This design was run with a modified .lib file in place of the original IHP SG13G2 PDK's. Gate delays, capacitances and power were changed (see the excerpt below), so these are not the results of the original IHP SG13G2. The PDK's .lef, .gds and wire RC files are unchanged.

===== config.mk =====
export PLATFORM = ihp-sg13g2
export DESIGN_NAME = mc_control_fsm
export DESIGN_NICKNAME = d
export VERILOG_FILES = /design/src/rtl/mc_control_fsm.sv
export SDC_FILE = /design/constraint.sdc
export NUM_CORES = 1
export LEC_CHECK = 0
export BUFFER_PORTS_ARGS = -buffer_cell sg13g2_buf_2
export CORE_MARGIN = 20
export CORE_UTILIZATION = 45
export CTS_CLUSTER_DIAMETER = 40
export DETAILED_ROUTE_END_ITERATION = 8
export GPL_TIMING_DRIVEN = 0
export HOLD_SLACK_MARGIN = 0.03
export LIB_FILES = /design/modified/sg13g2_stdcell_typ_1p20V_25C.lib
export PLACE_DENSITY = 0.73
export SETUP_SLACK_MARGIN = 0.15
export SYNTH_ARGS = -nofsm -noshare
export SYNTH_HDL_FRONTEND = slang
export SYNTH_SLANG_ARGS = --single-unit

===== constraint.sdc =====
create_clock -name clk -period 2.2 [get_ports clk]
set_input_delay 0.22 -clock clk [delete_from_list [all_inputs] [get_ports clk]]
set_output_delay 0.22 -clock clk [all_outputs]
set_load 0.005 [all_outputs]

===== src/rtl/mc_control_fsm.sv =====
// mc_control_fsm: multicycle main control FSM for the 16-bit MIPS-style datapath.
// Define MC_FLAGREG_EN to build the architectural ALU flag register; otherwise flags reads 0.
module mc_control_fsm #(
   parameter int OPW = 4
) (
   input  logic           clk,
   input  logic           rst_n,
   input  logic [OPW-1:0] opcode,
   input  logic           zero,
   input  logic           carry,
   input  logic           overflow,
   input  logic           sign,
   output logic [1:0]     aluop,
   output logic           alu_src_a,
   output logic [1:0]     alu_src_b,
   output logic [1:0]     pc_source,
   output logic           pc_en,
   output logic           iord,
   output logic           mem_read,
   output logic           mem_write,
   output logic           ir_write,
   output logic           reg_write,
   output logic           reg_dst,
   output logic           mem_to_reg,
   output logic           halted,
   output logic           illegal,
   output logic [3:0]     state,
   output logic [3:0]     flags
);
   typedef enum logic [3:0] {
      FETCH  = 4'd0,
      DECODE = 4'd1,
      MEMADR = 4'd2,
      MEMRD  = 4'd3,
      MEMWB  = 4'd4,
      MEMWR  = 4'd5,
      EXEC   = 4'd6,
      ALUWB  = 4'd7,
      BRANCH = 4'd8,
      JUMP   = 4'd9,
      ADDIEX = 4'd10,
      ADDIWB = 4'd11,
      HALT   = 4'd12
   } state_t;

   typedef struct packed {
      logic [1:0] aluop;
      logic       alu_src_a;
      logic [1:0] alu_src_b;
      logic [1:0] pc_source;
      logic       pc_write;
      logic       pc_write_cond;
      logic       iord;
      logic       mem_read;
      logic       mem_write;
      logic       ir_write;
      logic       reg_write;
      logic       reg_dst;
      logic       mem_to_reg;
      logic       halted;
   } ctl_t;

   localparam logic [OPW-1:0] OP_R    = OPW'(4'h0);
   localparam logic [OPW-1:0] OP_ADDI = OPW'(4'h1);
   localparam logic [OPW-1:0] OP_LW   = OPW'(4'h2);
   localparam logic [OPW-1:0] OP_SW   = OPW'(4'h3);
   localparam logic [OPW-1:0] OP_BEQ  = OPW'(4'h4);
   localparam logic [OPW-1:0] OP_BNE  = OPW'(4'h5);
   localparam logic [OPW-1:0] OP_JMP  = OPW'(4'h6);
   localparam logic [OPW-1:0] OP_HALT = OPW'(4'hf);

   state_t st, nxt;
   ctl_t   ctl;
   logic   bad, bne, is_lw;

   // Control word of a state; registered from the next state so outputs stay pure Moore.
   function automatic ctl_t decode(state_t s);
      ctl_t c;
      c = '0;
      case (s)
         FETCH: begin
            c.mem_read  = 1'b1;
            c.ir_write  = 1'b1;
            c.alu_src_b = 2'b01;
            c.pc_write  = 1'b1;
         end
         DECODE: c.alu_src_b = 2'b11;
         MEMADR, ADDIEX: begin
            c.alu_src_a = 1'b1;
            c.alu_src_b = 2'b10;
         end
         MEMRD: begin
            c.iord     = 1'b1;
            c.mem_read = 1'b1;
         end
         MEMWB: begin
            c.reg_write  = 1'b1;
            c.mem_to_reg = 1'b1;
         end
         MEMWR: begin
            c.iord      = 1'b1;
            c.mem_write = 1'b1;
         end
         EXEC: begin
            c.alu_src_a = 1'b1;
            c.aluop     = 2'b10;
         end
         ALUWB: begin
            c.reg_write = 1'b1;
            c.reg_dst   = 1'b1;
         end
         BRANCH: begin
            c.alu_src_a     = 1'b1;
            c.aluop         = 2'b01;
            c.pc_write_cond = 1'b1;
            c.pc_source     = 2'b01;
         end
         JUMP: begin
            c.pc_write  = 1'b1;
            c.pc_source = 2'b10;
         end
         ADDIWB: c.reg_write = 1'b1;
         HALT:   c.halted = 1'b1;
         default: c = '0;
      endcase
      return c;
   endfunction

   always_comb begin
      nxt = HALT;
      bad = 1'b0;
      case (st)
         FETCH:  nxt = DECODE;
         DECODE: begin
            case (opcode)
               OP_R:           nxt = EXEC;
               OP_ADDI:        nxt = ADDIEX;
               OP_LW, OP_SW:   nxt = MEMADR;
               OP_BEQ, OP_BNE: nxt = BRANCH;
               OP_JMP:         nxt = JUMP;
               OP_HALT:        nxt = HALT;
               default:        bad = 1'b1;
            endcase
         end
         MEMADR: nxt = is_lw ? MEMRD : MEMWR;
         MEMRD:  nxt = MEMWB;
         EXEC:   nxt = ALUWB;
         ADDIEX: nxt = ADDIWB;
         HALT:   nxt = HALT;
         MEMWB, MEMWR, ALUWB, BRANCH, JUMP, ADDIWB: nxt = FETCH;
         default: bad = 1'b1;
      endcase
   end

   always_ff @(posedge clk or negedge rst_n) begin
      if (!rst_n) begin
         st      <= FETCH;
         ctl     <= decode(FETCH);
         illegal <= 1'b0;
         bne     <= 1'b0;
         is_lw   <= 1'b0;
`ifdef MC_FLAGREG_EN
         flags   <= 4'b0000;
`endif
      end else begin
         st  <= nxt;
         ctl <= decode(nxt);
         if (bad) illegal <= 1'b1;
         if (st == DECODE) begin
            bne   <= opcode == OP_BNE;
            is_lw <= opcode == OP_LW;
         end
`ifdef MC_FLAGREG_EN
         if (st == EXEC || st == ADDIEX) flags <= {zero, carry, overflow, sign};
`endif
      end
   end

`ifndef MC_FLAGREG_EN
   logic unused_flags;
   assign unused_flags = ^{carry, overflow, sign};
   assign flags = 4'b0000;
`endif

   assign state      = st;
   assign aluop      = ctl.aluop;
   assign alu_src_a  = ctl.alu_src_a;
   assign alu_src_b  = ctl.alu_src_b;
   assign pc_source  = ctl.pc_source;
   assign iord       = ctl.iord;
   assign mem_read   = ctl.mem_read;
   assign mem_write  = ctl.mem_write;
   assign ir_write   = ctl.ir_write;
   assign reg_write  = ctl.reg_write;
   assign reg_dst    = ctl.reg_dst;
   assign mem_to_reg = ctl.mem_to_reg;
   assign halted     = ctl.halted;
   assign pc_en      = ctl.pc_write | (ctl.pc_write_cond & (zero ^ bne));
endmodule

===== ihp-sg13g2_excerpts/config.mk =====
# Excerpt of ihp-sg13g2/config.mk
# The design's config.mk overrides what is set with ?=.
export DONT_USE_CELLS += \
sg13g2_lgcp_1 \
sg13g2_sighold \
sg13g2_slgcp_1 \
sg13g2_dfrbp_2
export MIN_ROUTING_LAYER    ?= Metal2
export MAX_ROUTING_LAYER    ?= Metal5

===== ihp-sg13g2_excerpts/tech.lef =====
# Excerpt of ihp-sg13g2/lef/sg13g2_tech.lef
LAYER Metal2
  TYPE ROUTING ;
  DIRECTION VERTICAL ;
  PITCH 0.48 ;
  WIDTH 0.20 ;
END Metal2
LAYER Metal3
  TYPE ROUTING ;
  DIRECTION HORIZONTAL ;
  PITCH 0.42 ;
  WIDTH 0.20 ;
END Metal3
LAYER Metal4
  TYPE ROUTING ;
  DIRECTION VERTICAL ;
  PITCH 0.48 ;
  WIDTH 0.20 ;
END Metal4
LAYER Metal5
  TYPE ROUTING ;
  DIRECTION HORIZONTAL ;
  PITCH 0.42 ;
  WIDTH 0.20 ;
END Metal5
# Excerpt of ihp-sg13g2/lef/sg13g2_stdcell.lef
SITE CoreSite
  CLASS CORE ;
  SIZE 0.48 BY 3.78 ;
END CoreSite

===== ihp-sg13g2_excerpts/setRC.tcl =====
# Excerpt of ihp-sg13g2/setRC.tcl
# kohm/um and pF/um, for estimates until the routed wires are extracted.
set_layer_rc -layer Metal2 -resistance 2.53519E-03 -capacitance 1.69121E-04
set_layer_rc -layer Metal3 -resistance 1.54329E-03 -capacitance 1.82832E-04
set_layer_rc -layer Metal4 -resistance 6.31424E-04 -capacitance 1.66454E-04
set_layer_rc -layer Metal5 -resistance 6.84051E-04 -capacitance 8.57431E-05
set_wire_rc -signal -resistance 2.07259E-03 -capacitance 1.73072E-04
set_wire_rc -clock -resistance 2.48603E-03 -capacitance 1.44812E-04

===== ihp-sg13g2_excerpts/modified/cells.lib =====
/* modified .lib (not the original values) */
/* An excerpt, not the whole library; the values are the modified ones that the flow read. It holds,
   for a selection of cell families, the type with the most total area after synthesis of the first
   run. Some cells of the worst setup path after synthesis of the first run are included. Delay
   tables are given for some arcs of that path, cut to the rows and columns near its slews and
   loads. Further tables are examples, with their first few index points only. Everything else is
   left out. */
/* /design/modified/sg13g2_stdcell_typ_1p20V_25C.lib (modified) */
library (sg13g2_stdcell_typ_1p20V_25C) {
  delay_model : table_lookup;
  capacitive_load_unit (1,pf);
  leakage_power_unit : "1pW";
  time_unit : "1ns";
  voltage_unit : "1V";
  nom_voltage : 1.2;
  power_lut_template (POWER_7x7ds1) {
    variable_1 : input_transition_time;
    variable_2 : total_output_net_capacitance;
  }
  lu_table_template (TIMING_DELAY_7x7ds1) {
    variable_1 : input_net_transition;
    variable_2 : total_output_net_capacitance;
  }
  power_lut_template (passive_POWER_7x1ds1) {
    variable_1 : input_transition_time;
  }
  cell (sg13g2_a21oi_1) {
    area : 9.072;
    cell_leakage_power : 69.831;
    pin (Y) {
      direction : "output";
      function : "!((A1*A2)+B1)";
      max_capacitance : 0.3;
      timing () {
        related_pin : "A1";
        timing_sense : negative_unate;
        timing_type : combinational;
        cell_rise (TIMING_DELAY_7x7ds1) {
          index_1 ("0.0186, 0.0966, 0.174");
          index_2 ("0.001, 0.0234");
          values ( \
            "0.0426883, 0.16262", \
            "0.0661095, 0.192157", \
            "0.0789303, 0.216991" \
          );
        }
      }
    }
    pin (A1) {
      direction : "input";
      capacitance : 0.00385782;
    }
    pin (A2) {
      direction : "input";
      capacitance : 0.00390335;
    }
    pin (B1) {
      direction : "input";
      capacitance : 0.00368421;
    }
  }
  cell (sg13g2_and2_1) {
    area : 9.072;
    cell_leakage_power : 121.097;
    pin (X) {
      direction : "output";
      function : "(A*B)";
      max_capacitance : 0.3;
      timing () {
        related_pin : "A";
        timing_sense : positive_unate;
        timing_type : combinational;
        cell_rise (TIMING_DELAY_7x7ds1) {
          index_1 ("0.0186, 0.0966");
          index_2 ("0.001, 0.0234");
          values ( \
            "0.078231, 0.159397", \
            "0.116215, 0.198529" \
          );
        }
      }
    }
    pin (A) {
      direction : "input";
      capacitance : 0.00294937;
    }
    pin (B) {
      direction : "input";
      capacitance : 0.0029419;
    }
  }
  cell (sg13g2_buf_1) {
    area : 7.2576;
    cell_leakage_power : 100.388;
    pin (X) {
      direction : "output";
      function : "A";
      max_capacitance : 0.3;
      timing () {
        related_pin : "A";
        timing_sense : positive_unate;
        timing_type : combinational;
        cell_rise (TIMING_DELAY_7x7ds1) {
          index_1 ("0.0186, 0.0966");
          index_2 ("0.001, 0.0234, 0.039");
          values ( \
            "0.0437368, 0.101477, 0.139824", \
            "0.0730174, 0.131321, 0.16973" \
          );
        }
      }
      internal_power () {
        related_pin : "A";
        rise_power (POWER_7x7ds1) {
          index_1 ("0.0186, 0.0966");
          index_2 ("0.001, 0.0234, 0.039");
          values ( \
            "0.00485726, 0.00520576, 0.00519681", \
            "0.00462659, 0.00491224, 0.00497752" \
          );
        }
      }
    }
    pin (A) {
      direction : "input";
      capacitance : 0.00210495;
    }
  }
  cell (sg13g2_dfrbpq_1) {
    area : 48.9888;
    cell_leakage_power : 515.621;
    pin (Q) {
      direction : "output";
      function : "IQ";
      max_capacitance : 0.3;
      timing () {
        related_pin : "CLK";
        timing_sense : non_unate;
        timing_type : rising_edge;
        cell_fall (TIMING_DELAY_7x7ds1) {
          index_1 ("0.0186, 0.0966, 0.174");
          index_2 ("0.001, 0.0234");
          values ( \
            "0.149656, 0.202844", \
            "0.186137, 0.239447", \
            "0.210662, 0.263944" \
          );
        }
      }
    }
    pin (CLK) {
      direction : "input";
      capacitance : 0.00249271;
      internal_power () {
        rise_power (passive_POWER_7x1ds1) {
          index_1 ("0.0186, 0.0966");
          values ( \
            "0.0086165, 0.00831519" \
          );
        }
      }
    }
    pin (D) {
      direction : "input";
      capacitance : 0.00127766;
    }
    pin (RESET_B) {
      direction : "input";
      capacitance : 0.00457799;
    }
    ff (IQ,IQN) {
      clear : "RESET_B'";
      clocked_on : "CLK";
      next_state : "D";
    }
  }
  cell (sg13g2_inv_1) {
    area : 5.4432;
    cell_leakage_power : 36.5419;
    pin (Y) {
      direction : "output";
      function : "!(A)";
      max_capacitance : 0.3;
      timing () {
        related_pin : "A";
        timing_sense : negative_unate;
        timing_type : combinational;
        cell_rise (TIMING_DELAY_7x7ds1) {
          index_1 ("0.0186, 0.0966, 0.174");
          index_2 ("0.001, 0.0234, 0.039");
          values ( \
            "0.01748, 0.0721624, 0.108916", \
            "0.0338584, 0.108272, 0.146491", \
            "0.0420404, 0.136876, 0.179551" \
          );
        }
      }
    }
    pin (A) {
      direction : "input";
      capacitance : 0.00272408;
    }
  }
  cell (sg13g2_nand3_1) {
    area : 9.072;
    cell_leakage_power : 102.006;
    pin (Y) {
      direction : "output";
      function : "!(A*B*C)";
      max_capacitance : 0.3;
      timing () {
        related_pin : "A";
        timing_sense : negative_unate;
        timing_type : combinational;
        cell_fall (TIMING_DELAY_7x7ds1) {
          index_1 ("0.0966, 0.174");
          index_2 ("0.001, 0.0234");
          values ( \
            "0.094412, 0.29523", \
            "0.116461, 0.343167" \
          );
        }
      }
      timing () {
        related_pin : "C";
        timing_sense : negative_unate;
        timing_type : combinational;
        cell_fall (TIMING_DELAY_7x7ds1) {
          index_1 ("0.0186, 0.0966, 0.174, 0.3294");
          index_2 ("0.001, 0.0234");
          values ( \
            "0.0777255, 0.261818", \
            "0.112734, 0.304318", \
            "0.135849, 0.340249", \
            "0.167619, 0.401783" \
          );
        }
      }
    }
    pin (A) {
      direction : "input";
      capacitance : 0.00336933;
    }
    pin (B) {
      direction : "input";
      capacitance : 0.0035211;
    }
    pin (C) {
      direction : "input";
      capacitance : 0.00348563;
    }
  }
  cell (sg13g2_nor2_2) {
    area : 10.8864;
    pin (Y) {
      direction : "output";
      function : "!(A+B)";
      max_capacitance : 0.3;
      timing () {
        related_pin : "B";
        timing_sense : negative_unate;
        timing_type : combinational;
        cell_rise (TIMING_DELAY_7x7ds1) {
          index_1 ("0.0186, 0.0966, 0.174");
          index_2 ("0.001, 0.0234");
          values ( \
            "0.0298185, 0.0953445", \
            "0.0495215, 0.127912", \
            "0.0596602, 0.155148" \
          );
        }
      }
    }
    pin (A) {
      direction : "input";
      capacitance : 0.00481676;
    }
    pin (B) {
      direction : "input";
      capacitance : 0.00465159;
    }
  }
  cell (sg13g2_nor3_1) {
    area : 9.072;
    cell_leakage_power : 93.1824;
    pin (Y) {
      direction : "output";
      function : "!(A+B+C)";
      max_capacitance : 0.3;
    }
    pin (A) {
      direction : "input";
      capacitance : 0.00249911;
    }
    pin (B) {
      direction : "input";
      capacitance : 0.00250848;
    }
    pin (C) {
      direction : "input";
      capacitance : 0.00240597;
    }
  }
  cell (sg13g2_o21ai_1) {
    area : 9.072;
    cell_leakage_power : 139.304;
    pin (Y) {
      direction : "output";
      function : "!((A1+A2)*B1)";
      max_capacitance : 0.3;
      timing () {
        related_pin : "A2";
        timing_sense : negative_unate;
        timing_type : combinational;
        cell_rise (TIMING_DELAY_7x7ds1) {
          index_1 ("0.0966, 0.174");
          index_2 ("0.001, 0.0234");
          values ( \
            "0.0729548, 0.209153", \
            "0.0900899, 0.23804" \
          );
        }
      }
      internal_power () {
        related_pin : "B1";
        rise_power (POWER_7x7ds1) {
          index_1 ("0.0186, 0.0966, 0.174");
          index_2 ("0.001, 0.0234, 0.039");
          values ( \
            "0.00127734, 0.0016647, 0.00165895", \
            "0.00116167, 0.00148667, 0.00151607", \
            "0.0012735, 0.00137757, 0.00148041" \
          );
        }
      }
    }
    pin (A1) {
      direction : "input";
      capacitance : 0.00350641;
    }
    pin (A2) {
      direction : "input";
      capacitance : 0.00347422;
    }
    pin (B1) {
      direction : "input";
      capacitance : 0.00333802;
    }
  }
  cell (sg13g2_or4_1) {
    area : 14.5152;
    cell_leakage_power : 104.252;
    pin (X) {
      direction : "output";
      function : "(A+B+C+D)";
      max_capacitance : 0.3;
      timing () {
        related_pin : "A";
        timing_sense : positive_unate;
        timing_type : combinational;
        cell_rise (TIMING_DELAY_7x7ds1) {
          index_1 ("0.0186, 0.0966");
          index_2 ("0.001, 0.0234");
          values ( \
            "0.0587685, 0.119356", \
            "0.0962481, 0.156703" \
          );
        }
      }
    }
    pin (A) {
      direction : "input";
      capacitance : 0.00253609;
    }
    pin (B) {
      direction : "input";
      capacitance : 0.00244721;
    }
    pin (C) {
      direction : "input";
      capacitance : 0.0024151;
    }
    pin (D) {
      direction : "input";
      capacitance : 0.00233464;
    }
  }
  cell (sg13g2_tielo) {
    area : 7.2576;
    cell_leakage_power : 61.3189;
    pin (L_LO) {
      direction : "output";
      function : "0";
    }
  }
  cell (sg13g2_xnor2_1) {
    area : 14.5152;
    cell_leakage_power : 157.761;
    pin (Y) {
      direction : "output";
      function : "!(A^B)";
      max_capacitance : 0.3;
      timing () {
        related_pin : "A";
        timing_sense : non_unate;
        timing_type : combinational;
        cell_rise (TIMING_DELAY_7x7ds1) {
          index_1 ("0.0186, 0.0966, 0.174");
          index_2 ("0.001, 0.0234, 0.039");
          values ( \
            "0.042429, 0.145404, 0.215551", \
            "0.0639115, 0.170495, 0.240926", \
            "0.0772568, 0.192166, 0.263206" \
          );
        }
      }
    }
    pin (A) {
      direction : "input";
      capacitance : 0.00573423;
    }
    pin (B) {
      direction : "input";
      capacitance : 0.00519008;
    }
  }
}

The following results are with the modified .lib, not the original.
The excerpt's cells in the synthesized netlist of the first run:

Instances and area
* dfrbpq_1: number 22, area 1077.8 sq um
* buf_1: number 12, area 87.1 sq um
* o21ai_1: number 8, area 72.6 sq um
* nand3_1: number 7, area 63.5 sq um
* nor3_1: number 7, area 63.5 sq um
* inv_1: number 11, area 59.9 sq um
* a21oi_1: number 4, area 36.3 sq um
* or4_1: number 2, area 29.0 sq um
* xnor2_1: number 2, area 29.0 sq um
* and2_1: number 3, area 27.2 sq um
* nor2_2: number 1, area 10.9 sq um
* tielo: number 1, area 7.3 sq um
* types not in the excerpt (11): number 26, area 239.5 sq um
* all cells: number 106, area 1803.5 sq um

Worst setup path after synthesis of the first run, arc by arc:

No wires, ideal clock.

* kind: reg2reg
* launch clock arrival: 0.0000 ns

Arcs
* dfrbpq_1: pins CLK->Q, edges rise->fall, input slew 0.0000 ns, load 0.0150 pF, arc delay 0.1741 ns, output arrival 0.1741 ns
* nor2_2: pins B->Y, edges fall->rise, input slew 0.0529 ns, load 0.0213 pF, arc delay 0.1030 ns, output arrival 0.2770 ns
* nand3_1: pins C->Y, edges rise->fall, input slew 0.1036 ns, load 0.0153 pF, arc delay 0.2377 ns, output arrival 0.5148 ns
* o21ai_1: pins A1->Y, edges fall->rise, input slew 0.2157 ns, load 0.0101 pF, arc delay 0.1598 ns, output arrival 0.6746 ns
* nand3_1: pins A->Y, edges rise->fall, input slew 0.1254 ns, load 0.0056 pF, arc delay 0.1462 ns, output arrival 0.8208 ns
* o21ai_1: pins A2->Y, edges fall->rise, input slew 0.1189 ns, load 0.0013 pF, arc delay 0.0796 ns, output arrival 0.9004 ns

* data arrival time: 0.9004 ns
* required time: 2.0769 ns
* setup slack: 1.1765 ns

The following results are with the modified .lib, not the original.
==> summary.md, run 1 <==
| Metric | Value |
|---|---|
| Largest family of logic cells by synthesized area | simple AND/OR/NAND/NOR gates |
| Initial drt markers | 103 |
| Worst VDD drop | 2440 µV |
| Power density over the cells | 480 nW/µm² |
| XOR/XNOR Fraction of Synth Area | 2.41% |
| Total Wirelength | 3270 µm |
| Setup crit start kind | flop |
| CTS buffer count | 5 |
| Clock transition at path regs | 0.06 ns |
| Setup Fix Bufs, Post-CTS | 0 |
| GRT Total Usage | 4.68% |
| Yosys reg bits | 22 |
| Clk Latency, worst-skew pair | 0.17 ns |
| Final Slew Violations | 0 |
| Unique cell type count in the Yosys netlist | 23 |
| Die W | 103 µm |
| H-tree Lvls | 2 |
| Fin. Hold Viols | 0 |
| CP max FO | 6 |
| # Taps | 0 |
| WP data arrival | 1.36 ns |
| Run status | complete, no violations |
| Antenna cells | 0 |
| # DRC | 0 |
| Port buffer count | 27 |
| Worst path required time | 2.24 ns |
| Worst Setup End Kind | flop |
| Layout Skew | 0.00817 ns |
| Core ar. | 3800 µm² |
| Final setup vio count | 0 |
| Share of layout cells above drive strength 1 | 22.0% |
| Hold-fix buffers at CTS | 0 |
| # clock sinks | 22 |
| I/O pin count | 35 |
| Final worst path period need | 1.32 ns |
| GP Congestion | 0.509 |
| Vias | 780 |
| Largest net degree at the start of global routing | 9 |
| Max Freq | 758 MHz |
| Root Driver | buf_2 |
| Non-filler cells, final | 150 |
| Leak Pwr | 0.113 µW |
| Area of the multi-input gates | 572 µm² |
| Simple-gate share of the synthesized area | 21.9% |
| Max-fanout violation count | 0 |
| Setup TNS | 0 ns |
| Starting Density | 47.4% |
| Post-Syn Instances | 106 |
| Unrepaired setup endpoints after global routing | no |
| Worst setup path class | reg -> reg |
| Fin util | 57.3% |
| Die area | 10,700 µm² |
| Mux cell area share after synthesis | 0% |
| Vias in the first global route | 810 |
| Mean Syn Cell Area | 17.0 µm² |
| Worst Hold Class | in -> reg |
| Tcrit/Tclk final | 60.0% |
| Wire length per cell | 21.8 µm |
| Initial antenna violation count | 0 |
| Max reg flops | 4 |
| Row count | 16 |
| Cts repair resizes | 0 |
| Syn Std Cell Area | 1800 µm² |
| Register area | 1080 µm² |
| Worst-margin pin slew | 0.292 ns |
| TritonCTS clock tree | built |
| Slew HR | 88.3% |
| Pre-antenna DRT Iters | 4 |
| Sequential area share after synthesis | 59.8% |
| Vias per cell | 5.20 |
| Fillers | 223 |
| Placed Instances | 143 |
| CTS Buffer Depth | 2 |
| Final ANT Viol Nets | 0 |
| Die H | 103 µm |
| Warnings, synthesis | 1 |
| First-pass GRT wire length | 5240 µm |
| Remaining global-route overflow | 0 |
| Dpl hpwl | 2580 µm |
| Final net count | 160 |
| Complex-gate fraction of the synthesized area | 7.34% |
| Max-Cap Viols | 0 |
| Area Growth Syn to Fin | 20.7% |
-- final cells by class --
cell class,instances,share of cell area (%)
flip-flops and latches,22,49.5
clock inverters,2,0.500
multi-input cells,60,26.2
plain buffers,12,4.00
inverters,11,2.75
tie cells,4,1.33
repair buffers,34,13.6
clock buffers,5,2.08
-- power by group --
group / internal, µW / total, µW / switching (µW)
clock network: 41.0 / 121 / 79.7
logic: 138 / 347 / 208
registers: 543 / 577 / 34.2
-- layer usage --
layer	track usage [%]	wire length (µm)	vias to the layer above
Metal1	-	-	441
Metal2	12.3	1840	337
Metal3	6.99	1400	2
Metal4	0.183	25	0
Metal5	0	0	-
-- per-stage QoR --
stage                     hold WS (ns)  instance area (µm²)  setup slack [ns]  total power, µW
after floorplan                  0.258                 1830              1.18              781
after global placement           0.283                 2070             0.922              912
after detailed placement         0.286                 2120             0.921              936
after CTS                        0.250                 2180             0.898             1050
after global routing             0.244                 2180             0.770             1120
final                            0.256                 2180             0.880             1050
-- final timing paths --
kind / slack [ns] / cells past startpoint / endpoint / start
min in group asynchronous: 0.32 / 2 / reg_dst$_DFF_PN0_ / rst_n
worst max register to register: 0.88 / 5 / alu_src_a$_DFF_PN0_ / state[2]$_DFF_PN0_
worst min-delay path: 0.26 / 3 / bne$_DFFE_PN0P_ / opcode[1]
worst max-delay path: 0.88 / 5 / alu_src_a$_DFF_PN0_ / state[2]$_DFF_PN0_
max in group asynchronous: 1.63 / 3 / iord$_DFF_PN0_ / rst_n
worst min register to register: 0.31 / 1 / bne$_DFFE_PN0P_ / bne$_DFFE_PN0P_
-- synth_stat cells --
master / count / area [µm²]
buf_1: 12 / 87.1
or4_1: 2 / 29.0
xor2_1: 1 / 14.5
nand3_1: 7 / 63.5
a22oi_1: 1 / 10.8
nor4_1: 2 / 21.8
o21ai_1: 8 / 72.6
nor3_1: 7 / 63.5
or2_1: 2 / 18.1
or3_1: 1 / 12.7
nor2_2: 1 / 10.9
tielo: 1 / 7.26
dfrbpq_1: 22 / 1080
nand2b_1: 2 / 18.1
nor2b_1: 5 / 45.4
inv_1: 11 / 59.9
a21oi_1: 4 / 36.3
and2_1: 3 / 27.2
nand2_1: 5 / 36.3
and3_1: 1 / 12.7
xnor2_1: 2 / 29.0
nor2_1: 5 / 36.3
a21o_1: 1 / 12.7
-- critical path: stages (launching register included) --
cell and delay, ns:
dfrbpq_1 0.20, nor2_2 0.13, nand3_1 0.30, o21ai_1 0.24, nand3_1 0.21, o21ai_1 0.11
-- cells in the final DEF (no fill, tap or decap), drive strengths merged --
master,instances
a21oi,4
and3,1
or4,2
dfrbpq,22
nand2,5
nor2b,5
a22oi,1
a21o,1
nand2b,2
inv,13
and2,3
tielo,4
nand3,7
nor3,7
or3,1
nor4,2
nor2,6
xor2,1
buf,51
o21ai,8
xnor2,2
or2,2
-- kinds of logic (layout without fill, tap and decap cells) --
family                    count (synthesis)  in the layout
and+or+nand+nor                          43             43
buffers and inverters                    23             64
DFF                                      22             22
AOI/OAI and AO/OA                        14             14
xor gates and xnor gates                  3              3
other                                     1              4
Note: power is estimated with default switching activity, not from simulation.
==> inputs of run 2 (changes only) <==
PLACE_DENSITY = 0.76   (was 0.73)
clock period = 1.1 ns   (was 2.2 ns; I/O delays follow)
The following results are with the modified .lib, not the original.
==> summary.md, run 2 (same netlist as run 1, synthesis figures left out) <==
| Metric | Value |
|---|---|
| Run status | finished, violations left |
| Failing checks | negative setup slack |
| Worst setup margin | -0.0470 ns (-0.927 ns) |
| Final Slew Violations | 0 (unchanged) |
| WP data arrival | 1.19 ns (-0.17 ns) |
| Power density over the cells | 987 nW/µm² (+110%) |
| Final worst path period need | 1.15 ns (-0.173 ns) |
| Dpl hpwl | 2630 µm (+1.7%) |
| Max-fanout violation count | 0 (unchanged) |
| H-tree Lvls | 2 (unchanged) |
| Max reg flops | 4 (unchanged) |
| First-pass GRT wire length | 5530 µm (+5.5%) |
| Row count | 16 (unchanged) |
| Initial antenna violation count | 0 (unchanged) |
| # Taps | 0 (unchanged) |
| Area Growth Syn to Fin | 40.7% |
| Metal4 WL post-DR | 148 µm (+490%) |
| Setup crit start kind | flop |
| Vias | 944 (+21%) |
| Worst setup path class | reg -> reg |
| Most frequent cells in the layout | buf_2 (36), buf_1 (30), dfrbpq_1 (19) |
| Fin. Hold Viols | 0 (unchanged) |
| Worst-margin pin slew | 0.198 ns (-0.0945 ns) |
| Largest net degree at the start of global routing | 9 (unchanged) |
| Wl on Metal2 | 2220 µm (+21%) |
| Remaining global-route overflow | 0 (unchanged) |
| Clock transition at path regs | 0.06 ns (about the same) |
| Max Freq | 872 MHz (+15%) |
| # clock sinks | 22 (unchanged) |
| Fin util | 66.7% (+9.5 points) |
| # DRC | 0 (unchanged) |
| Max-Cap Viols | 0 (unchanged) |
| Vias in the first global route | 879 (+8.5%) |
| Die W | 103 µm (unchanged) |
| Placed Instances | 142 (-0.70%) |
| Die H | 103 µm (unchanged) |
| Leak Pwr | 0.0968 µW (-15%) |
| Setup TNS | -0.0710 ns (-0.0710 ns) |
| Pre-antenna DRT Iters | 4 (unchanged) |
| Most common cell after layout, fill and taps aside | buf_2 |
| WHS | 0.145 ns (-0.110 ns) |
| Total Wirelength | 3940 µm (+21%) |
| Metal3 WL | 1570 µm (+12%) |
| Total Power | 2510 µW (+140%) |
| Initial drt markers | 107 (+3.9%) |
| GRT Total Usage | 4.83% (+0.15 points) |
| Port buffer count | 27 (unchanged) |
| Root Driver | buf_2 |
| Worst Setup End Kind | flop |
| Tcrit/Tclk final | 104% (+44 points) |
| I/O pin count | 35 (unchanged) |
| CTS buffer count | 5 (unchanged) |
| CP max FO | 4 (-2) |
| Die area | 10,700 µm² (unchanged) |
| Antenna cells | 0 (unchanged) |
| Vias per cell | 5.52 (+6.2%) |
| Share of layout cells above drive strength 1 | 32.2% (+10 points) |
| GP Congestion | 0.531 (+4.4%) |
| Core ar. | 3800 µm² (unchanged) |
| Unrepaired setup endpoints after global routing | yes |
| Worst VDD drop | 15,400 µV (+530%) |
| Final net count | 180 (+13%) |
| Final setup vio count | 3 (+3) |
| Final ANT Viol Nets | 0 (unchanged) |
| Layout Skew | 0.00771 ns (-0.000455 ns) |
| CTS Buffer Depth | 2 (unchanged) |
| Non-filler cells, final | 171 (+14%) |
| TritonCTS clock tree | built |
| Slew HR | 92.1% (+3.8 points) |
| Starting Density | 47.4% (unchanged) |
| Worst Hold Class | in -> reg |
| Wire length per cell | 23.0 µm (+5.8%) |
| Worst path required time | 1.14 ns (-1.10 ns) |
| Clk Latency, worst-skew pair | 0.17 ns (about the same) |
==> run 2: layout make-up <==
type / instances / area, µm²
clock buffer: 6 / 52.6
sequential: 22 / 1080
fill: 191 / 1260
tie: 4 / 29.0
inverter: 11 / 61.7
timing repair buffer: 54 / 557
clock inverter: 2 / 10.9
multi-input combinational: 60 / 624
buffer: 12 / 120
==> run 2: repair_timing <==
| item | 4_1_cts | 5_1_grt |
|---|---|---|
| endpoints found under the hold margin | 0 | 0 |
| setup buffers | 13 | 8 |
| pin swaps | 11 | 12 |
| setup endpoints to repair | 10 | 11 |
| resized for setup | 15 | 15 |
| hold buffers | 0 | 0 |
==> run 2: final timing paths <==
path	start	to	slack, ns	depth (start not counted)
worst min register to register	illegal$_DFFE_PN0P_	illegal$_DFFE_PN0P_	0.31	2
worst max-delay path	state[3]$_DFF_PN0_	alu_src_a$_DFF_PN0_	-0.05	8
worst min-delay path	opcode[1]	bne$_DFFE_PN0P_	0.15	3
min in group asynchronous	rst_n	state[0]$_DFF_PN0_	0.26	2
max in group asynchronous	rst_n	alu_src_b[1]$_DFF_PN0_	0.59	3
worst max register to register	state[3]$_DFF_PN0_	alu_src_a$_DFF_PN0_	-0.05	8
==> run 2: worst max-delay path: stages, from the launching register on <==
cell      delay [ns]
dfrbpq_2        0.20
buf_8           0.06
buf_16          0.05
buf_1           0.07
nand2_2         0.09
nand3_1         0.09
and2_1          0.16
nand3_1         0.18
o21ai_1         0.11
==> run 2: stage by stage <==
step	setup WS, ns	instance area (µm²)
floorplan	0.0856	1830
global placement	-0.122	2070
detailed placement	-0.143	2120
CTS	0.0528	2380
global route	-0.110	2540
finish	-0.0470	2540
==> run 2: where the power goes <==
group / internal (µW) / total (µW) / switching, µW
registers: 1090 / 1170 / 74.7
clock network: 90.6 / 252 / 161
logic: 539 / 1090 / 548
==> run 2: metal layers <==
metal | GRT usage [%] | up-vias | share of wire [%]
Metal5 | 0 | - | 0
Metal4 | 0 | 0 | 3.8
Metal3 | 6.85 | 34 | 40
Metal2 | 13.3 | 429 | 56
Metal1 | - | 481 | -
